This run uses the ASAP7 PDK with modified .lib files. The gates' delay, capacitance and power values were changed, so the results differ from those of the original ASAP7. The other PDK files (.lef, .gds, wire RC) are unchanged.

### src/rtl/adder_share_arb_if.sv
// adder_share_arb_if: request/response bundle between two clients and the shared adder arbiter
interface adder_share_arb_if #(parameter int WIDTH = 8);
  logic             in_valid0, in_valid1;
  logic             in_ready0, in_ready1;
  logic [WIDTH-1:0] A0, B0, A1, B1;
  logic             Cin0, Cin1;
  logic             rsp_valid, rsp_ready, rsp_id;
  logic [WIDTH-1:0] S;
  logic             Cout, V;
  modport slave (
    input  in_valid0, in_valid1, A0, B0, A1, B1, Cin0, Cin1, rsp_ready,
    output in_ready0, in_ready1, rsp_valid, rsp_id, S, Cout, V
  );
  modport master (
    output in_valid0, in_valid1, A0, B0, A1, B1, Cin0, Cin1, rsp_ready,
    input  in_ready0, in_ready1, rsp_valid, rsp_id, S, Cout, V
  );
endinterface

### src/rtl/adder_share_arb.sv
// adder_share_arb: round-robin sharing of one ripple-carry adder between two requesters
module adder_share_arb #(parameter int WIDTH = 8) (
  input logic clk,
  input logic rst_n,
  adder_share_arb_if.slave bus
);
  typedef enum logic [1:0] {IDLE, CALC, RESP} state_t;
  state_t           state, state_n;
  logic             prio, id, op_cin, rv, cout_r, v_r;
  logic [WIDTH-1:0] op_a, op_b, s_r, sum;
  logic [WIDTH:0]   c;
  logic             gid, acc;
  assign gid = (prio ? bus.in_valid1 : bus.in_valid0) ? prio : ~prio;
  assign c[0] = op_cin;
  for (genvar i = 0; i < WIDTH; i++) begin : g_fa
    assign sum[i]   = op_a[i] ^ op_b[i] ^ c[i];
    assign c[i+1]   = (op_a[i] & op_b[i]) | (c[i] & (op_a[i] ^ op_b[i]));
  end
  always_ff @(posedge clk or negedge rst_n)
    if (!rst_n) state <= IDLE;
    else        state <= state_n;
  always_comb begin
    state_n = state == IDLE ? (acc ? CALC : IDLE) :
              state == CALC ? RESP :
              (bus.rsp_ready ? IDLE : RESP);
  end
  // in_ready is held low while in reset even though state already reads IDLE
  always_comb begin
    acc           = rst_n && state == IDLE && (bus.in_valid0 || bus.in_valid1);
    bus.in_ready0 = acc && !gid;
    bus.in_ready1 = acc && gid;
    bus.rsp_valid = rv;
    bus.rsp_id    = id;
    bus.S         = s_r;
    bus.Cout      = cout_r;
    bus.V         = v_r;
  end
  always_ff @(posedge clk or negedge rst_n) begin
    if (!rst_n) begin
      prio   <= 1'b0;
      id     <= 1'b0;
      op_a   <= '0;
      op_b   <= '0;
      op_cin <= 1'b0;
      s_r    <= '0;
      cout_r <= 1'b0;
      v_r    <= 1'b0;
      rv     <= 1'b0;
    end else if (acc) begin
      prio   <= ~gid;
      id     <= gid;
      op_a   <= gid ? bus.A1 : bus.A0;
      op_b   <= gid ? bus.B1 : bus.B0;
      op_cin <= gid ? bus.Cin1 : bus.Cin0;
    end else if (state == CALC) begin
      s_r    <= sum;
      cout_r <= c[WIDTH];
      v_r    <= (op_a[WIDTH-1] == op_b[WIDTH-1]) && (sum[WIDTH-1] != op_a[WIDTH-1]);
      rv     <= 1'b1;
    end else if (state == RESP && bus.rsp_ready) begin
      rv     <= 1'b0;
    end
  end
endmodule

### src/flat_wrapper.sv
// flat-port wrapper written by rule: the top's interface ports become plain ports
module adder_share_arb_flat 
#(parameter int WIDTH = 8)
  (clk, rst_n, bus_in_valid0, bus_in_valid1, bus_A0, bus_B0, bus_A1, bus_B1, bus_Cin0, bus_Cin1, bus_rsp_ready, bus_in_ready0, bus_in_ready1, bus_rsp_valid, bus_rsp_id, bus_S, bus_Cout, bus_V);
  adder_share_arb_if #(.WIDTH(WIDTH)) bus_i ();
  input logic clk;
  input logic rst_n;
  input wire logic [$bits(bus_i.in_valid0)-1:0] bus_in_valid0;
  input wire logic [$bits(bus_i.in_valid1)-1:0] bus_in_valid1;
  input wire logic [$bits(bus_i.A0)-1:0] bus_A0;
  input wire logic [$bits(bus_i.B0)-1:0] bus_B0;
  input wire logic [$bits(bus_i.A1)-1:0] bus_A1;
  input wire logic [$bits(bus_i.B1)-1:0] bus_B1;
  input wire logic [$bits(bus_i.Cin0)-1:0] bus_Cin0;
  input wire logic [$bits(bus_i.Cin1)-1:0] bus_Cin1;
  input wire logic [$bits(bus_i.rsp_ready)-1:0] bus_rsp_ready;
  output wire logic [$bits(bus_i.in_ready0)-1:0] bus_in_ready0;
  output wire logic [$bits(bus_i.in_ready1)-1:0] bus_in_ready1;
  output wire logic [$bits(bus_i.rsp_valid)-1:0] bus_rsp_valid;
  output wire logic [$bits(bus_i.rsp_id)-1:0] bus_rsp_id;
  output wire logic [$bits(bus_i.S)-1:0] bus_S;
  output wire logic [$bits(bus_i.Cout)-1:0] bus_Cout;
  output wire logic [$bits(bus_i.V)-1:0] bus_V;
  assign bus_i.in_valid0 = bus_in_valid0;
  assign bus_i.in_valid1 = bus_in_valid1;
  assign bus_i.A0 = bus_A0;
  assign bus_i.B0 = bus_B0;
  assign bus_i.A1 = bus_A1;
  assign bus_i.B1 = bus_B1;
  assign bus_i.Cin0 = bus_Cin0;
  assign bus_i.Cin1 = bus_Cin1;
  assign bus_i.rsp_ready = bus_rsp_ready;
  assign bus_in_ready0 = bus_i.in_ready0;
  assign bus_in_ready1 = bus_i.in_ready1;
  assign bus_rsp_valid = bus_i.rsp_valid;
  assign bus_rsp_id = bus_i.rsp_id;
  assign bus_S = bus_i.S;
  assign bus_Cout = bus_i.Cout;
  assign bus_V = bus_i.V;
  adder_share_arb #(.WIDTH(WIDTH)) u_core (.clk(clk), .rst_n(rst_n), .bus(bus_i));
endmodule
### config.mk
export PLATFORM = asap7
export DESIGN_NAME = adder_share_arb_flat
export DESIGN_NICKNAME = d
export VERILOG_FILES = /design/src/rtl/adder_share_arb_if.sv /design/src/rtl/adder_share_arb.sv /design/src/flat_wrapper.sv
export SDC_FILE = /design/constraint.sdc
export NUM_CORES = 1
export LEC_CHECK = 0
export BC_NLDM_LIB_FILES = /design/modified/asap7sc7p5t_AO_RVT_FF_nldm_211120.lib /design/modified/asap7sc7p5t_INVBUF_RVT_FF_nldm_220122.lib /design/modified/asap7sc7p5t_OA_RVT_FF_nldm_211120.lib /design/modified/asap7sc7p5t_SIMPLE_RVT_FF_nldm_211120.lib /design/modified/asap7sc7p5t_SEQ_RVT_FF_nldm_220123.lib
export CORE_MARGIN = 1.5
export CORE_UTILIZATION = 40
export CORNER = BC
export CTS_CLUSTER_DIAMETER = 20
export DETAILED_ROUTE_END_ITERATION = 7
export DONT_BUFFER_PORTS = 1
export SYNTH_ARGS = -nofsm -noshare
export SYNTH_HDL_FRONTEND = slang
export SYNTH_SLANG_ARGS = --single-unit
### constraint.sdc
# times in ps, capacitances in fF
create_clock -name clk -period 680 [get_ports clk]
set_input_delay 34 -clock clk [delete_from_list [all_inputs] [get_ports clk]]
set_output_delay 34 -clock clk [all_outputs]
set_load 5 [all_outputs]
### asap7_excerpts/config.mk
# From asap7/config.mk (excerpt)
# A value set with ?= is a default, which the design's own settings replace.
export DONT_USE_CELLS          = *x1p*_ASAP7* *xp*_ASAP7*
export DONT_USE_CELLS          += SDF* ICG*
export IO_PLACER_H             ?= M4
export IO_PLACER_V             ?= M5
export PLACE_DENSITY ?= 0.60
export MIN_ROUTING_LAYER       ?= M2
export MIN_CLK_ROUTING_LAYER   ?= M4
export MAX_ROUTING_LAYER       ?= M7
### asap7_excerpts/tech.lef
# From asap7/lef/asap7_tech_1x_201209.lef (excerpt)
LAYER M1
  TYPE ROUTING ;
  DIRECTION VERTICAL ;
  PITCH 0.036 ;
  WIDTH 0.018 ;
END M1
LAYER M2
  TYPE ROUTING ;
  DIRECTION HORIZONTAL ;
  WIDTH 0.018 ;
  PITCH 0.045 0.036 ;
END M2
LAYER M3
  TYPE ROUTING ;
  DIRECTION VERTICAL ;
  PITCH 0.036 ;
  WIDTH 0.018 ;
END M3
LAYER M4
  TYPE ROUTING ;
  DIRECTION HORIZONTAL ;
  PITCH 0.048 ;
  WIDTH 0.024 ;
END M4
LAYER M5
  TYPE ROUTING ;
  DIRECTION VERTICAL ;
  PITCH 0.048 ;
  WIDTH 0.024 ;
END M5
LAYER M6
  TYPE ROUTING ;
  DIRECTION HORIZONTAL ;
  PITCH 0.064 ;
  WIDTH 0.032 ;
END M6
LAYER M7
  TYPE ROUTING ;
  DIRECTION VERTICAL ;
  PITCH 0.064 ;
  WIDTH 0.032 ;
  TYPE ROUTING ;
  DIRECTION VERTICAL ;
END M7
# From asap7/lef/asap7sc7p5t_28_R_1x_220121a.lef (excerpt)
SITE asap7sc7p5t
  CLASS CORE ;
  SIZE 0.054 BY 0.270 ;
END asap7sc7p5t
### asap7_excerpts/setRC.tcl
# From asap7/setRC.tcl (excerpt)
# kohm/um and fF/um, for estimates until the routed wires are extracted.
set_layer_rc -layer M2 -resistance 4.62311E-02 -capacitance 1.84542E-01
set_layer_rc -layer M3 -resistance 3.63251E-02 -capacitance 1.53955E-01
set_layer_rc -layer M4 -resistance 2.03083E-02 -capacitance 1.89434E-01
set_layer_rc -layer M5 -resistance 1.93005E-02 -capacitance 1.71593E-01
set_layer_rc -layer M6 -resistance 1.18619E-02 -capacitance 1.76146E-01
set_layer_rc -layer M7 -resistance 1.25311E-02 -capacitance 1.47030E-01
set_wire_rc -signal -resistance 3.23151E-02 -capacitance 1.73323E-01
set_wire_rc -clock -resistance 5.13971E-02 -capacitance 1.44549E-01
### asap7_excerpts/modified/cells.lib
/* Modified .lib (not the original ASAP7 values) */
/* An excerpt, not the whole library; the values are the modified ones that the flow read. It holds,
   for a selection of cell families, the type with the most total area after synthesis of the first
   run. It also covers part of the worst setup path after layout of the first run. Delay tables are
   given for some arcs of that path, cut to the rows and columns near its slews and loads. Where
   several tables fit an arc's edges, the slowest sets its delay; tables that set no delay on this
   path are left out. Further tables are examples, with their first few index points only. All files
   have the units and conditions of the first. Other cells, attributes and tables are omitted. */
/* /design/modified/asap7sc7p5t_AO_RVT_FF_nldm_211120.lib (modified) */
library (asap7sc7p5t_AO_RVT_FF_nldm_211120) {
  delay_model : table_lookup;
  capacitive_load_unit (1,ff);
  leakage_power_unit : "1pW";
  time_unit : "1ps";
  voltage_unit : "1V";
  nom_voltage : 0.77;
  lu_table_template (delay_template_7x7_x1) {
    variable_1 : input_net_transition;
    variable_2 : total_output_net_capacitance;
  }
  cell (AO21x1_ASAP7_75t_R) {
    area : 0.08748;
    leakage_power () {
      value : 79.5546;
    }
    pin (Y) {
      direction : output;
      function : "(A1 * A2) + (B)";
    }
    pin (A1) {
      direction : input;
      capacitance : 0.694409;
      rise_capacitance : 0.694409;
      fall_capacitance : 0.684989;
    }
    pin (A2) {
      direction : input;
      capacitance : 0.710274;
      rise_capacitance : 0.710274;
      fall_capacitance : 0.710081;
    }
    pin (B) {
      direction : input;
      capacitance : 0.710599;
      rise_capacitance : 0.702036;
      fall_capacitance : 0.710599;
    }
  }
  cell (AOI21x1_ASAP7_75t_R) {
    area : 0.11664;
    pin (Y) {
      direction : output;
      function : "(!A1 * !B) + (!A2 * !B)";
      timing () {
        related_pin : "B";
        timing_sense : negative_unate;
        timing_type : combinational;
        when : "(A1 * !A2)";
        cell_rise (delay_template_7x7_x1) {
          index_1 ("5, 10, 20");
          index_2 ("0.36, 0.72");
          values ( \
            "4.47592, 5.15049", \
            "5.47402, 6.15032", \
            "6.87949, 7.78212" \
          );
        }
      }
    }
    pin (A1) {
      direction : input;
      capacitance : 1.38856;
      rise_capacitance : 1.37007;
      fall_capacitance : 1.38856;
    }
    pin (A2) {
      direction : input;
      capacitance : 1.22054;
      rise_capacitance : 1.2195;
      fall_capacitance : 1.22054;
    }
    pin (B) {
      direction : input;
      capacitance : 1.39061;
      rise_capacitance : 1.39061;
      fall_capacitance : 1.38783;
    }
  }
}
/* /design/modified/asap7sc7p5t_INVBUF_RVT_FF_nldm_220122.lib (modified) */
library (asap7sc7p5t_INVBUF_RVT_FF_nldm_211120) {
  lu_table_template (delay_template_7x7_x1) {
    variable_1 : input_net_transition;
    variable_2 : total_output_net_capacitance;
  }
  cell (BUFx2_ASAP7_75t_R) {
    area : 0.0729;
    leakage_power () {
      value : 90.4577;
    }
    pin (Y) {
      direction : output;
      function : "A";
      timing () {
        related_pin : "A";
        timing_sense : positive_unate;
        timing_type : combinational;
        cell_rise (delay_template_7x7_x1) {
          index_1 ("5, 10");
          index_2 ("1.44, 2.88");
          values ( \
            "9.36809, 11.0564", \
            "10.4938, 12.1778" \
          );
        }
      }
    }
    pin (A) {
      direction : input;
      capacitance : 0.565501;
      rise_capacitance : 0.565501;
      fall_capacitance : 0.565172;
    }
  }
  cell (INVx1_ASAP7_75t_R) {
    area : 0.04374;
    leakage_power () {
      value : 20.8744;
    }
    pin (Y) {
      direction : output;
      function : "!A";
      timing () {
        related_pin : "A";
        timing_sense : negative_unate;
        timing_type : combinational;
        cell_fall (delay_template_7x7_x1) {
          index_1 ("5, 10, 20, 40");
          index_2 ("0.72, 1.44, 2.88, 5.76");
          values ( \
            "5.39759, 7.33561, 11.1888, 18.8591", \
            "6.79699, 9.12722, 13.0752, 20.6708", \
            "8.55761, 11.6842, 16.5127, 24.4366", \
            "10.7537, 14.9692, 21.4984, 31.3374" \
          );
        }
      }
    }
    pin (A) {
      direction : input;
      capacitance : 0.567484;
      rise_capacitance : 0.567453;
      fall_capacitance : 0.567484;
    }
  }
}
/* /design/modified/asap7sc7p5t_OA_RVT_FF_nldm_211120.lib (modified) */
library (asap7sc7p5t_OA_RVT_FF_nldm_211120) {
  lu_table_template (delay_template_7x7_x1) {
    variable_1 : input_net_transition;
    variable_2 : total_output_net_capacitance;
  }
  power_lut_template (power_template_7x7_x1) {
    variable_1 : input_transition_time;
    variable_2 : total_output_net_capacitance;
  }
  cell (OA31x2_ASAP7_75t_R) {
    area : 0.2187;
    leakage_power () {
      value : 116.523;
    }
    pin (Y) {
      direction : output;
      function : "(A1 * B1) + (A2 * B1) + (A3 * B1)";
      timing () {
        related_pin : "A1";
        timing_sense : positive_unate;
        timing_type : combinational;
        cell_rise (delay_template_7x7_x1) {
          index_1 ("5, 10");
          index_2 ("1.44, 2.88");
          values ( \
            "19.5775, 22.173", \
            "20.8092, 23.414" \
          );
        }
      }
      internal_power () {
        related_pin : "B1";
        when : "(!A1 * !A2 * A3)";
        rise_power (power_template_7x7_x1) {
          index_1 ("5, 10, 20");
          index_2 ("1.44, 2.88, 5.76");
          values ( \
            "0.239716, 0.247259, 0.258355", \
            "0.235776, 0.243192, 0.25431", \
            "0.232438, 0.237707, 0.250068" \
          );
        }
      }
    }
    pin (A1) {
      direction : input;
      capacitance : 0.840099;
      rise_capacitance : 0.824509;
      fall_capacitance : 0.840099;
    }
    pin (A2) {
      direction : input;
      capacitance : 0.843803;
      rise_capacitance : 0.830118;
      fall_capacitance : 0.843803;
    }
    pin (A3) {
      direction : input;
      capacitance : 0.996473;
      rise_capacitance : 0.996473;
      fall_capacitance : 0.995106;
    }
    pin (B1) {
      direction : input;
      capacitance : 0.478301;
      rise_capacitance : 0.478301;
      fall_capacitance : 0.47183;
    }
  }
}
/* /design/modified/asap7sc7p5t_SIMPLE_RVT_FF_nldm_211120.lib (modified) */
library (asap7sc7p5t_SIMPLE_RVT_FF_nldm_250407) {
  lu_table_template (delay_template_7x7) {
    variable_1 : input_net_transition;
    variable_2 : total_output_net_capacitance;
  }
  power_lut_template (power_template_7x7) {
    variable_1 : input_transition_time;
    variable_2 : total_output_net_capacitance;
  }
  cell (AND3x1_ASAP7_75t_R) {
    area : 0.08748;
    cell_leakage_power : 58.6789;
    leakage_power () {
      value : 58.6789;
    }
    pin (Y) {
      direction : output;
      function : "(A * B * C)";
      timing () {
        related_pin : "C";
        timing_sense : positive_unate;
        timing_type : combinational;
        cell_fall (delay_template_7x7) {
          index_1 ("20, 40, 80");
          index_2 ("0.72, 1.44");
          values ( \
            "13.0992, 14.7255", \
            "16.4075, 18.0926", \
            "20.933, 22.723" \
          );
        }
      }
      internal_power () {
        related_pin : "C";
        rise_power (power_template_7x7) {
          index_1 ("5, 10, 20");
          index_2 ("0.72, 1.44");
          values ( \
            "0.336776, 0.345922", \
            "0.326846, 0.335893", \
            "0.317632, 0.323551" \
          );
        }
      }
    }
    pin (A) {
      direction : input;
      capacitance : 0.56839;
      rise_capacitance : 0.567607;
      fall_capacitance : 0.56839;
    }
    pin (B) {
      direction : input;
      capacitance : 0.532829;
      rise_capacitance : 0.532829;
      fall_capacitance : 0.52311;
    }
    pin (C) {
      direction : input;
      capacitance : 0.561513;
      rise_capacitance : 0.561513;
      fall_capacitance : 0.551126;
    }
  }
  cell (FAx1_ASAP7_75t_R) {
    area : 0.20412;
    cell_leakage_power : 138.159;
    leakage_power () {
      value : 138.159;
    }
    pin (CON) {
      direction : output;
      function : "(!A * !B) + (!A * !CI) + (!B * !CI)";
    }
    pin (SN) {
      direction : output;
      function : "(A * B * !CI) + (A * !B * CI) + (!A * B * CI) + (!A * !B * !CI)";
      timing () {
        related_pin : "CON";
        timing_sense : negative_unate;
        timing_type : combinational_fall;
        when : "(A * B * !CI)";
        cell_fall (delay_template_7x7) {
          index_1 ("20, 40");
          index_2 ("0.72, 1.44");
          values ( \
            "12.5341, 15.9354", \
            "15.7645, 20.3311" \
          );
        }
      }
    }
    pin (A) {
      direction : input;
      capacitance : 1.79809;
      rise_capacitance : 1.79809;
      fall_capacitance : 1.79643;
    }
    pin (B) {
      direction : input;
      capacitance : 1.97294;
      rise_capacitance : 1.97006;
      fall_capacitance : 1.97294;
    }
    pin (CI) {
      direction : input;
      capacitance : 1.45314;
      rise_capacitance : 1.45116;
      fall_capacitance : 1.45314;
    }
  }
  cell (NAND2x1_ASAP7_75t_R) {
    area : 0.08748;
    cell_leakage_power : 44.5439;
    leakage_power () {
      value : 44.5439;
    }
    pin (Y) {
      direction : output;
      function : "(!A) + (!B)";
      timing () {
        related_pin : "A";
        timing_sense : negative_unate;
        timing_type : combinational;
        cell_rise (delay_template_7x7) {
          index_1 ("5, 10");
          index_2 ("0.72, 1.44, 2.88");
          values ( \
            "5.66111, 7.12276, 9.96399", \
            "6.85761, 8.32799, 11.1886" \
          );
        }
      }
    }
    pin (A) {
      direction : input;
      capacitance : 0.841604;
      rise_capacitance : 0.841604;
      fall_capacitance : 0.815342;
    }
    pin (B) {
      direction : input;
      capacitance : 0.842829;
      rise_capacitance : 0.841573;
      fall_capacitance : 0.842829;
    }
  }
  cell (NOR2x1_ASAP7_75t_R) {
    area : 0.08748;
    cell_leakage_power : 34.8634;
    leakage_power () {
      value : 34.8634;
    }
    pin (Y) {
      direction : output;
      function : "(!A * !B)";
      timing () {
        related_pin : "A";
        timing_sense : negative_unate;
        timing_type : combinational;
        cell_rise (delay_template_7x7) {
          index_1 ("5, 10");
          index_2 ("0.72, 1.44, 2.88");
          values ( \
            "5.83477, 7.45926, 10.6366", \
            "6.88282, 8.55916, 11.7524" \
          );
        }
      }
    }
    pin (A) {
      direction : input;
      capacitance : 0.980496;
      rise_capacitance : 0.947475;
      fall_capacitance : 0.980496;
    }
    pin (B) {
      direction : input;
      capacitance : 0.993771;
      rise_capacitance : 0.993771;
      fall_capacitance : 0.992007;
    }
  }
  cell (OR2x2_ASAP7_75t_R) {
    area : 0.08748;
    cell_leakage_power : 84.3712;
    leakage_power () {
      value : 84.3712;
    }
    pin (Y) {
      direction : output;
      function : "(A) + (B)";
      timing () {
        related_pin : "A";
        timing_sense : positive_unate;
        timing_type : combinational;
        cell_rise (delay_template_7x7) {
          index_1 ("5, 10, 20");
          index_2 ("1.44, 2.88");
          values ( \
            "10.2843, 11.9801", \
            "11.408, 13.0994", \
            "13.5258, 15.2172" \
          );
        }
      }
    }
    pin (A) {
      direction : input;
      capacitance : 0.528189;
      rise_capacitance : 0.51659;
      fall_capacitance : 0.528189;
    }
    pin (B) {
      direction : input;
      capacitance : 0.526279;
      rise_capacitance : 0.526279;
      fall_capacitance : 0.525753;
    }
  }
  cell (TIEHIx1_ASAP7_75t_R) {
    area : 0.04374;
    cell_leakage_power : 0.56215;
    leakage_power () {
      value : 0.56215;
    }
    pin (H) {
      direction : output;
      function : "1";
    }
  }
}
/* /design/modified/asap7sc7p5t_SEQ_RVT_FF_nldm_220123.lib (modified) */
library (asap7sc7p5t_SEQ_RVT_FF_nldm_220123) {
  lu_table_template (delay_template_7x7) {
    variable_1 : input_net_transition;
    variable_2 : total_output_net_capacitance;
  }
  power_lut_template (passive_power_template_7x1) {
    variable_1 : input_transition_time;
  }
  cell (DFFASRHQNx1_ASAP7_75t_R) {
    area : 0.37908;
    leakage_power () {
      value : 224.992;
    }
    pin (QN) {
      direction : output;
      function : "IQN";
      timing () {
        related_pin : "CLK";
        timing_sense : non_unate;
        timing_type : rising_edge;
        cell_rise (delay_template_7x7) {
          index_1 ("10, 20, 40");
          index_2 ("0.72, 1.44, 2.88");
          values ( \
            "26.9213, 29.4007, 33.4834", \
            "28.8168, 31.2964, 35.3788", \
            "31.5751, 34.0451, 38.1286" \
          );
        }
      }
    }
    pin (CLK) {
      direction : input;
      capacitance : 0.493089;
      rise_capacitance : 0.493089;
      fall_capacitance : 0.492899;
      internal_power () {
        when : "(!D * !RESETN * !SETN * !QN)";
        rise_power (passive_power_template_7x1) {
          index_1 ("5, 10, 20");
          values ( \
            "0.398055, 0.392295, 0.386717" \
          );
        }
      }
    }
    pin (D) {
      direction : input;
      capacitance : 0.61096;
      rise_capacitance : 0.61096;
      fall_capacitance : 0.608101;
    }
    pin (RESETN) {
      direction : input;
      capacitance : 0.786851;
      rise_capacitance : 0.786851;
      fall_capacitance : 0.784297;
    }
    pin (SETN) {
      direction : input;
      capacitance : 1.14117;
      rise_capacitance : 1.13887;
      fall_capacitance : 1.14117;
    }
    ff (IQN,IQNN) {
      clear : "!SETN";
      clocked_on : "CLK";
      next_state : "!D";
      preset : "!RESETN";
    }
  }
}
Results with the modified .lib:
# == The excerpt's cells in the synthesized netlist of the first run ==
# synth_cell_usage
cell,count,area_um2
DFFASRHQNx1,32,12.131
OA31x2,18,3.937
AND3x1,29,2.537
INVx1,39,1.706
AO21x1,19,1.662
FAx1,8,1.633
AOI21x1,11,1.283
BUFx2,13,0.948
NAND2x1,3,0.262
NOR2x1,1,0.087
OR2x2,1,0.087
TIEHIx1,1,0.044
other types (6),26,2.843
total,201,29.160

# == Worst setup path after layout of the first run, arc by arc ==
# Loads are pin plus wire capacitance. Wire resistance can move a delay away from a plain table lookup.
# layout_path_start
kind,register to register
launch_clock_arrival_ps,25.4
# layout_path_arcs
cell,arc,edges,wire_delay_in_ps,input_slew_ps,fanout,output_load_fF,cell_delay_ps,out_arrival_ps
DFFASRHQNx1,CLK -> QN,rise -> rise,0.0,14.5,1,0.59,27.3,52.7
INVx1,A -> Y,rise -> fall,0.0,8.5,2,2.84,12.3,65.1
FAx1,B -> CON,fall -> rise,0.2,18.8,1,0.67,21.2,86.5
INVx1,A -> Y,rise -> fall,0.0,29.3,1,1.83,14.7,101.2
FAx1,A -> CON,fall -> rise,0.1,18.6,1,0.65,19.6,120.9
INVx1,A -> Y,rise -> fall,0.0,29.3,1,1.86,14.8,135.7
FAx1,A -> CON,fall -> rise,0.1,18.8,1,0.61,19.4,155.2
INVx1,A -> Y,rise -> fall,0.0,29.2,1,1.84,14.7,170.0
FAx1,A -> CON,fall -> rise,0.1,18.6,1,0.61,19.3,189.4
INVx1,A -> Y,rise -> fall,0.0,29.1,1,1.83,14.6,204.1
FAx1,A -> CON,fall -> rise,0.1,18.5,1,0.60,19.2,223.4
INVx1,A -> Y,rise -> fall,0.0,28.7,1,1.84,14.6,238.0
FAx1,A -> CON,fall -> rise,0.1,18.5,1,0.60,19.2,257.4
INVx1,A -> Y,rise -> fall,0.0,29.3,1,1.81,14.6,272.0
FAx1,A -> CON,fall -> rise,0.0,18.4,2,1.24,23.1,295.1
INVx1,A -> Y,rise -> fall,0.1,35.1,2,2.52,18.7,313.9
FAx1,A -> CON,fall -> rise,0.1,23.8,1,0.88,22.2,336.1
FAx1,CON -> SN,rise -> fall,0.0,32.2,1,0.65,14.1,350.2
AND3x1,C -> Y,fall -> fall,0.0,23.8,1,1.42,15.3,365.6
AOI21x1,B -> Y,fall -> rise,0.1,8.5,1,0.68,5.8,371.4
# layout_capture
arrival_time_ps,371.4
required_time_ps,696.3
path_slack_ps,324.9

Results with the modified .lib:
==> impl_results.md, run 1 <==
- Status: finished clean
- Post-Route WL: around 560 µm
- DRT M2 WL: ~210 µm
- TNS Setup: 0 ps
- Wire length on M4: roughly 73 µm
- Core area: between 70 and 80 µm²
- Yosys cell types: 18
- Insertion delay to the later sink of the worst-skew pair: around 26 ps
- Final instance count without filler cells: ~290
- DR WL/cell: just under 2 µm
- RePlAce Congestion: 0.534
- Root Driver: BUFx2
- Power Internal: about 0.00027 W
- Diode count: 0
- Syn_area_per_cell: between 0.1 and 0.15 µm²
- Maxcap violations: 0
- Required time worst endpoint: ~700 ps
- Net Sw Frac: about 39%
- Routed wl M3: 229 µm
- Largest net degree at the start of global routing: 33
- CP delay by family, top: adder cells
- Horiz. Die Dim: roughly 12 µm
- Measured slew at the worst slew-check pin: 80.8 ps
- Max H-tree Level: 2
- Routed via count: 1827
- Setup crit end kind: register
- Footprint of the multi-input gates: between 10 and 15 µm²
- # fillers: about 350
- Dpl hpwl: between 400 and 500 µm
- Clk sink count: 32
- DRT Pass-1 Iters: 4
- DRC: 0
- Vias in the first global route: between 1500 and 2000
- Sw power: ~0.00017 W
- Worst Skew: roughly 2.7 ps
- Worst min-delay path startpoint: bus_rsp_ready
- Crit share post-route: between 50% and 60%
- DR iter-0 viols: between 40 and 50
- Worst-path clk slew: around 15 ps
- Crit path cell chain: INVx1 > FAx1 > INVx1 > FAx1 > INVx1 > FAx1 > INVx1 > FAx1 > INVx1 > FAx1 > INVx1 > FAx1 > INVx1 > FAx1 > INVx1 > FAx1 > AND3x1 > AOI21x1
- Max-slew headroom: around 75%
- Register area: 12.1 µm²
- Worst Setup SP: u_core.op_a[0]
- Worst Path Max Fanout: 2
- Fmax achieved: around 2800 MHz
- Synth Cell Area: 29.2 µm²
- Final core occ: about 45%
- Ys Warns: 1
- Num rows: 31
- First-pass GRT wire length: 900 µm
- Port Buffers: 0
- Slowest cell delay on critical path: about 36 ps
- Placed Instances: ~280
- Worst vdd ir: about 0.0024 V
- CTS tree: done
- Layout cell share with drive strength beyond 1: 21.9%
- Seq/Total Area, Yosys: 41.6%
- Worst EP arrival: between 300 and 400 ps
- Leak: ~13 nW
- Pins over their slew limit: 0
- Post-CTS setup buffer count: 0
- Die height: 11.5 µm
- Num ports: 53
- Clock power frac: a little over a tenth
- Post-layout nets: ~270
- Total die area: approximately 130 µm²
- WS Path Type: reg -> reg
- Final setup fails: 0
- RSZ-0062 raised after global routing: no
- Via-per-instance ratio: 6.39
- Fin. Hold Viols: 0
- Startpoint Class: register
- Cell Pwr Density: approximately 14000 nW/µm²
- Overflow left after global routing: 0
- Total CTS buffers: 5
- Routed Antenna Nets: 0
- Crit path max-delay cell type: FAx1
- Comb power frac: around 51%
- GRT Overall Usage: under 10%
- HP Class: in -> reg
- Synthesized instance count: between 200 and 250
- Post-layout min period: ~360 ps
- CTS Buffer Depth: 2
- Layout area overhead: 8.80%
- Reg2reg start: u_core.op_a[0]
- Sequential Power Share: about 39%
- FF+latch count, synth: 32
- Buffers & Inverters on Critical Path: 8
- Initial Utilization: between 40% and 50%
==> registers in the layout, summed over array words and instances (netlist names) <==
signal                flops
u_core.bus.Cout           1
u_core.bus.S              8
u_core.bus.V              1
u_core.bus.rsp_id         1
u_core.bus.rsp_valid      1
u_core.op_a               8
u_core.op_b               8
u_core.op_cin             1
u_core.prio               1
u_core.state              2
==> worst paths after layout <==
kind	endpoint	slack, ps	cells after the start
min	u_core.state[1]	12	2
min in group asynchronous	u_core.bus.rsp_id	21	1
max reg2reg	u_core.bus.S[7]	325	18
min reg2reg	u_core.bus.Cout	26	1
max in group asynchronous	u_core.bus.rsp_valid	641	1
max	u_core.bus.S[7]	325	18
==> synthesized netlist by cell type, drive strengths merged <==
master,instances,area share (%)
NOR2,1,0.30
OA31,18,14
AOI21,11,4.4
DFFASRHQN,32,42
AND2,1,0.30
BUF,16,4.8
FA,8,5.6
OA21,18,6.3
AND3,29,8.7
NAND2,4,1.4
AND4,1,0.35
OR2,1,0.30
OA211,2,0.80
INV,39,5.9
TIEHI,1,0.15
AO21,19,5.7
==> power groups by stage <==
stage                     registers [W]  logic (W)  clock network, W
after floorplan                0.000169   0.000225                 0
after global placement         0.000173   0.000225                 0
after detailed placement       0.000174   0.000226                 0
after CTS                      0.000171   0.000227         0.0000482
after global routing           0.000173   0.000238         0.0000501
final                          0.000171   0.000225         0.0000475
==> cells in the final DEF, fill, tap and decap left out, types with 6 or more instances in the layout <==
cell type     n
INVx1        39
DFFASRHQNx1  32
TIEHIx1      32
AND3x1       29
AO21x1       19
OA21x2       18
OA31x2       18
AOI21x1      11
FAx1          8
BUFx2         6
==> through the flow <==
stage	hold slack, ps	worst slack, ps	power [W]	area, µm²
detailed placement	24.0	324	0.000399	30.9
global route	10.1	304	0.000460	31.7
global placement	24.1	329	0.000398	30.9
floorplan	22.2	340	0.000393	30.5
CTS	10.7	323	0.000447	31.7
finish	12.0	325	0.000443	31.7
==> logic make-up after synthesis <==
kind of cell             share of synthesized area (%)
adder cells (fa/ha/maj)                           5.60
other                                            0.150
flip-flops                                        41.6
AND/OR/NAND/NOR                                   11.3
AO/OA/AOI/OAI                                     30.7
buffers and inverters                             10.6
==> per-layer routing <==
| layer | part of all wire, % | global-route usage [%] | vias to the layer above |
|---|---|---|---|
| M1 | - | - | 662 |
| M2 | 38 | 11.7 | 1023 |
| M3 | 41 | 8.69 | 113 |
| M4 | 13 | 3.00 | 29 |
| M5 | 7.2 | 2.55 | 0 |
| M6 | 0 | 0 | 0 |
| M7 | 0 | 0 | - |
==> cell type report <==
| type | instances | share of cell area (%) |
|---|---|---|
| flip-flops and latches | 32 | 38.2 |
| clock buffers | 7 | 2.25 |
| well taps | 62 | 5.70 |
| inverters | 39 | 5.38 |
| multi-input cells | 113 | 43.8 |
| repair buffers | 1 | 0.230 |
| tie cells | 32 | 4.41 |
==> repair_timing <==
action                                  in CTS  in global routing
hold buffers                                 1                  0
endpoints found under the setup margin       0                  0
resized for setup                            0                  0
endpoints found under the hold margin       32                  0
Note: power is estimated with default switching activity, not from simulation.
==> run 2: changes to the inputs <==
- clock period: 680 -> 320 ps (I/O delays scaled with it)
Results with the modified .lib:
==> impl_results.md, run 2 (synthesized netlist as in run 1, its figures left out) <==
- Leak: 13.2 nW (was 12.9 nW)
- Fin worst setup slack: -14.0 ps (was 325 ps)
- CP delay by family, top: adder cells (unchanged)
- Worst Skew: 2.56 ps (was 2.66 ps)
- Post-layout min period: 334 ps (was 355 ps)
- Final core occ: 45.3% (was 44.7%)
- Worst-path clk slew: 16 ps (was 15 ps)
- CTS tree: done (unchanged)
- Worst slack at placement: -14.9 ps (was 324 ps)
- Diode count: 0 (unchanged)
- DRT Pass-1 Iters: 4 (unchanged)
- Hold_ws: 1.22 ps (was 12.0 ps)
- Measured slew at the worst slew-check pin: 77.4 ps (was 80.8 ps)
- DR WL/cell: 1.90 µm (was 1.95 µm)
- Routed wl M3: 242 µm (was 229 µm)
- # fillers: 370 (was 349)
- Overflow left after global routing: 0 (unchanged)
- Worst EP arrival: 350 ps (was 371 ps)
- Num rows: 31 (unchanged)
- Clock power frac: 10.1% (was 10.7%)
- Startpoint Class: register (unchanged)
- Top cell by count, worst path: FAx1
- DRC: 0 (unchanged)
- Net Sw Frac: 38.7% (about the same)
- Sequential Power Share: 38.4% (was 38.5%)
- Worst vdd ir: 0.00418 V (was 0.00236 V)
- Post-CTS setup buffer count: 0 (unchanged)
- Crit share post-route: 104% (was 52.2%)
- Horiz. Die Dim: 11.5 µm (unchanged)
- Cell Pwr Density: 29500 nW/µm² (was 14000 nW/µm²)
- Failing checks: setup timing
- Routed via count: 1781 (was 1827)
- Root Driver: BUFx2 (unchanged)
- TNS Setup: -14.0 ps (was 0 ps)
- CTS Buffer Depth: 2 (unchanged)
- Core area: 71.0 µm² (unchanged)
- Layout area overhead: 10.2% (was 8.80%)
- Total die area: 133 µm² (unchanged)
- HP Class: in -> reg (unchanged)
- RePlAce Congestion: 0.511 (was 0.534)
- Port Buffers: 0 (unchanged)
- Num ports: 53 (unchanged)
- Routed Antenna Nets: 0 (unchanged)
- Initial Utilization: 41.1% (unchanged)
- RSZ-0062 raised after global routing: yes (was no)
- Wire length on M4: 68 µm (was 73 µm)
- Largest net degree at the start of global routing: 33 (unchanged)
- Total CTS buffers: 5 (unchanged)
- Comb power frac: 51.5% (was 50.8%)
- Buffers & Inverters on Critical Path: 8 (unchanged)
- Max-slew headroom: 75.8% (was 74.8%)
- Post-Route WL: 555 µm (was 557 µm)
- Power Internal: 0.000581 W (was 0.000272 W)
- Crit path max-delay cell type: FAx1 (unchanged)
- Post-layout nets: 276 (was 271)
- Crit path cell chain: INVx2 > FAx1 > INVx1 > FAx1 > INVx1 > FAx1 > INVx1 > FAx1 > INVx1 > FAx1 > INVx1 > FAx1 > INVx1 > FAx1 > INVx1 > FAx1 > AND3x1 > AOI21x1 (was INVx1 > FAx1 > INVx1 > FAx1 > INVx1 > FAx1 > INVx1 > FAx1 > INVx1 > FAx1 > INVx1 > FAx1 > INVx1 > FAx1 > INVx1 > FAx1 > AND3x1 > AOI21x1)
- Commonest non-fill, non-tap cell in the layout: INVx1 (unchanged)
- Dpl hpwl: 418 µm (was 416 µm)
- Max H-tree Level: 2 (unchanged)
- First-pass GRT wire length: 895 µm (was 900 µm)
- Worst Path Max Fanout: 2 (unchanged)
- DRT M2 WL: 207 µm (was 214 µm)
- Insertion delay to the later sink of the worst-skew pair: 27 ps (was 26 ps)
- Clk sink count: 32 (unchanged)
- GRT Overall Usage: 5.21% (was 5.23%)
- Fin. Hold Viols: 0 (unchanged)
- Slowest cell delay on critical path: 35 ps (was 36 ps)
- Via-per-instance ratio: 6.10 (was 6.39)
- Commonest cells after routing, fill and taps aside: INVx1 (36), DFFASRHQNx1 (32), TIEHIx1 (32) (was INVx1 (39), DFFASRHQNx1 (32), TIEHIx1 (32))
- Final setup fails: 1 (was 0)
- Setup crit end kind: register (unchanged)
- Sw power: 0.000367 W (was 0.000171 W)
- Required time worst endpoint: 336 ps (was 696 ps)
- Maxcap violations: 0 (unchanged)
- Pins over their slew limit: 0 (unchanged)
- WS Path Type: reg -> reg (unchanged)
- Fmax achieved: 2990 MHz (was 2820 MHz)
- Die height: 11.5 µm (unchanged)
- Layout cell share with drive strength beyond 1: 25.2% (was 21.9%)
- Vias in the first global route: 1715 (was 1693)
- Status: finished, violations left (was finished clean)
- DR iter-0 viols: 58 (was 44)
[run 2: what timing repair did]
action | CTS | global route
cloned | 0 | 0
resized for setup | 1 | 0
setup endpoints to repair | 2 | 3
hold endpoints to repair | 34 | 1
hold buffers | 2 | 1
[run 2: power groups by stage]
| stage | Combinational, W | Clock [W] | Sequential (W) |
|---|---|---|---|
| global placement | 0.000485 | 0 | 0.000369 |
| CTS | 0.000492 | 0.0000969 | 0.000365 |
| finish | 0.000488 | 0.0000958 | 0.000364 |
| global route | 0.000516 | 0.000101 | 0.000368 |
| detailed placement | 0.000488 | 0 | 0.000370 |
| floorplan | 0.000476 | 0 | 0.000359 |
[run 2: final timing paths]
kind	from	to	slack, ps	depth (start not counted)
setup / recovery	u_core.op_b[0]	u_core.bus.S[7]	-14	18
hold / removal	bus_B1[0]	u_core.op_b[0]	1	2
setup reg to reg	u_core.op_b[0]	u_core.bus.S[7]	-14	18
hold reg to reg	u_core.bus.Cout	u_core.bus.Cout	26	1
max in group asynchronous	rst_n	u_core.op_a[7]	299	1
min in group asynchronous	rst_n	u_core.bus.S[1]	3	1
[run 2: metal layers]
layer  vias up  part of all wire, %  global-route usage (%)
M1         675                    -                       -
M2         975                   37                    10.8
M3         104                   44                    9.37
M4          27                   12                    3.18
M5           0                  6.5                    2.48
M6           0                    0                       0
M7           -                    0                       0
[run 2: cell type report]
class | count | area [µm²] | area share, %
Tap cell | 62 | 1.81 | 5.62
Clock buffer | 8 | 0.685 | 2.13
Inverter | 39 | 1.75 | 5.44
Timing Repair Buffer | 6 | 0.481 | 1.50
Multi-Input combinational cell | 113 | 13.9 | 43.2
Sequential cell | 32 | 12.1 | 37.7
Tie cell | 32 | 1.40 | 4.35
[run 2: through the flow]
stage / std cells / total power, W / cell area (µm²)
after floorplan: 232 / 0.000835 / 30.5
after global placement: 281 / 0.000854 / 31.2
after detailed placement: 281 / 0.000858 / 31.2
after CTS: 291 / 0.000954 / 32.1
after global routing: 292 / 0.000985 / 32.1
final: 292 / 0.000948 / 32.1
==> run 3: changes to the inputs <==
- ABC_AREA: not set -> 1
Results with the modified .lib:
==> impl_results.md, run 3 <==
- Status: finished, violations left (unchanged)
- Failing checks: setup timing (unchanged)
- Seq/Total Area, Yosys: 39.9% (was 41.6%)
- Routed wl M3: 266 µm (was 242 µm)
- Pins over their slew limit: 0 (unchanged)
- HP Class: in -> async (was in -> reg)
- Initial Utilization: 41.8% (was 41.1%)
- Worst-path clk slew: 16 ps (about the same)
- Ys Warns: 1 (unchanged)
- Post-Route WL: 573 µm (was 555 µm)
- DRT Pass-1 Iters: 3 (was 4)
- CTS resizes: 0 (was 1)
- Fin. Hold Viols: 0 (unchanged)
- Footprint of the multi-input gates: 14.6 µm² (was 13.9 µm²)
- Via-per-instance ratio: 5.35 (was 6.10)
- Routed via count: 2054 (was 1781)
- Root Driver: BUFx2 (unchanged)
- Measured slew at the worst slew-check pin: 103 ps (was 77.4 ps)
- Num ports: 53 (unchanged)
- Most instantiated cells after synthesis: INVx1 (57), AOI21x1 (53), DFFASRHQNx1 (32) (was INVx1 (39), DFFASRHQNx1 (32), AND3x1 (29))
- Placed instance area: 33.1 µm² (was 31.2 µm²)
- Horiz. Die Dim: 11.7 µm (was 11.5 µm)
- WS Path Type: reg -> reg (unchanged)
- Worst Skew: 2.35 ps (was 2.56 ps)
- Worst slack at placement: -25.4 ps (was -14.9 ps)
- Cell Pwr Density: 26700 nW/µm² (was 29500 nW/µm²)
- Port Buffers: 0 (unchanged)
- Setup crit end kind: register (unchanged)
- Top cell type's share of synthesized area: 39.9% (was 41.6%)
- # fillers: 411 (was 370)
- First-pass GRT wire length: 973 µm (was 895 µm)
- Insertion delay to the later sink of the worst-skew pair: 27 ps (about the same)
- Worst Path Max Fanout: 2 (unchanged)
- Syn_area_per_cell: 0.130 µm² (was 0.145 µm²)
- Max H-tree Level: 2 (unchanged)
- Register area: 12.1 µm² (unchanged)
- Num rows: 31 (unchanged)
- Die height: 11.7 µm (was 11.5 µm)
- Synth Cell Area: 30.4 µm² (was 29.2 µm²)
- Top_reg_cell synth: DFFASRHQNx1 (unchanged)
- Design Area, Final: 37.7 µm² (was 32.1 µm²)
- Synthesized instance count: 234 (was 201)
- Yosys cell types: 21 (was 18)
- RSZ-0062 raised after global routing: yes (unchanged)
- DRT M2 WL: 221 µm (was 207 µm)
- Leak: 15.6 nW (was 13.2 nW)
- GRT Overall Usage: 5.50% (was 5.21%)
- Commonest non-fill, non-tap cell in the layout: BUFx2 (was INVx1)
- Largest net degree at the start of global routing: 33 (unchanged)
- RePlAce Congestion: 0.502 (was 0.511)
- TNS Setup: -25.9 ps (was -14.0 ps)
- Async SR Flop Fraction: 100% (unchanged)
- FF+latch count, synth: 32 (unchanged)
- Core area: 72.8 µm² (was 71.0 µm²)
- CTS Buffer Depth: 2 (unchanged)
- Crit share post-route: 107% (was 104%)
- CTS tree: done (unchanged)
- Wire length on M4: 37 µm (was 68 µm)
- Overflow left after global routing: 0 (unchanged)
- Fin worst setup slack: -22.0 ps (was -14.0 ps)
- Worst vdd ir: 0.00435 V (was 0.00418 V)
- Maxcap violations: 0 (unchanged)
- Overall power: 0.00101 W (was 0.000948 W)
- Total die area: 137 µm² (was 133 µm²)
- Startpoint Class: register (unchanged)
- Layout cell share with drive strength beyond 1: 25.8% (was 25.2%)
- Hold_ws: 2.11 ps (was 1.22 ps)
- Count leader, synth: INVx1 (unchanged)
- Synth area leader: DFFASRHQNx1 (unchanged)
- Worst EP arrival: 358 ps (was 350 ps)
- Max-slew headroom: 67.9% (was 75.8%)
- Routed Antenna Nets: 0 (unchanged)
- Post-layout min period: 342 ps (was 334 ps)
- DR iter-0 viols: 50 (was 58)
- Area contributors post-synth: DFFASRHQNx1 (40%), AOI21x1 (20%), INVx1 (8.2%) (was DFFASRHQNx1 (42%), OA31x2 (14%), AND3x1 (8.7%))
- Required time worst endpoint: 336 ps (about the same)
- Layout area overhead: 24.1% (was 10.2%)
- Dpl hpwl: 429 µm (was 418 µm)
- Clk sink count: 32 (unchanged)
- Total CTS buffers: 5 (unchanged)
- Commonest cells after routing, fill and taps aside: BUFx2 (61), INVx1 (54), AOI21x1 (53) (was INVx1 (36), DFFASRHQNx1 (32), TIEHIx1 (32))
- Fmax achieved: 2920 MHz (was 2990 MHz)
- DR WL/cell: 1.49 µm (was 1.90 µm)
- Final setup fails: 2 (was 1)
- DRC: 0 (unchanged)
- Vias in the first global route: 2086 (was 1715)
- Diode count: 0 (unchanged)
- Post-layout nets: 368 (was 276)
-- run 3: cell types whose count changed after synthesis, sizes merged --
cell | before | now
AND2 | 1 | 2
AND3 | 29 | 0
AND4 | 1 | 0
AO21 | 19 | 11
AOI21 | 11 | 53
AOI22 | 0 | 1
BUF | 16 | 10
INV | 39 | 59
NAND2 | 4 | 24
NOR2 | 1 | 31
OA21 | 18 | 0
OA211 | 2 | 0
OA31 | 18 | 0
OAI21 | 0 | 1
-- run 3: cell type report --
class / instances / area share, %
repair buffers: 59 / 11.6
clock buffers: 8 / 1.82
tie cells: 32 / 3.71
multi-input cells: 132 / 38.8
inverters: 59 / 7.15
flip-flops and latches: 32 / 32.1
well taps: 62 / 4.79
-- run 3: per-layer routing --
metal  vias to the layer above  track usage, %  share of wire, %
M6                           0               0                 0
M4                          39            1.75               6.5
M5                           0            2.89               8.6
M3                          84            10.8                46
M2                        1107            11.5                39
M1                         824               -                 -
M7                           -               0                 0
-- run 3: timing repair --
item	in CTS	in global routing
endpoints found under the hold margin	51	0
hold buffers	54	0
setup buffers	0	0
endpoints found under the setup margin	2	2
pin swaps	2	1
-- run 3: final timing paths --
check,startpoint,cells past startpoint,end,slack [ps]
min in group clk,bus_rsp_ready,3,u_core.state[1],4
min reg2reg,u_core.bus.rsp_id,1,u_core.bus.rsp_id,28
max reg2reg,u_core.op_b[0],18,u_core.bus.S[7],-22
max in group asynchronous,rst_n,1,u_core.op_a[2],300
max,u_core.op_b[0],18,u_core.bus.S[7],-22
min,rst_n,1,u_core.op_b[6],2
-- run 3: kinds of logic (layout without fill, tap and decap cells) --
| logic type | after synthesis | count (layout) | synth area share [%] |
|---|---|---|---|
| buf+inv | 69 | 126 | 11.8 |
| compound gates | 66 | 66 | 24.4 |
| simple gates | 58 | 58 | 18.4 |
| flops | 32 | 32 | 39.9 |
| fa+ha+maj | 8 | 8 | 5.37 |
| other cells | 1 | 32 | 0.144 |
-- run 3: power breakdown --
| part | internal (W) | total (W) | switching (W) |
|---|---|---|---|
| sequential | 0.000307 | 0.000334 | 0.0000268 |
| combinational | 0.000219 | 0.000577 | 0.000358 |
| clock | 0.0000470 | 0.0000963 | 0.0000493 |
| total | 0.000574 | 0.00101 | 0.000434 |
-- run 3: per-stage QoR --
stage	util (%)	instances
finish	51.9	384
global route	51.9	384
CTS	51.9	384
detailed placement	45.5	322
global placement	45.5	322
floorplan	-	265
-- run 3: worst max-delay path, stage by stage (launching register included) --
cell         delay, ps
DFFASRHQNx1         29
INVx2                9
FAx1                18
INVx1               13
FAx1                18
INVx1               13
FAx1                18
INVx1               13
FAx1                19
INVx1               13
FAx1                19
INVx1               14
FAx1                19
INVx1               13
FAx1                24
INVx1               19
FAx1                41
NOR2x1               9
AO21x1               9
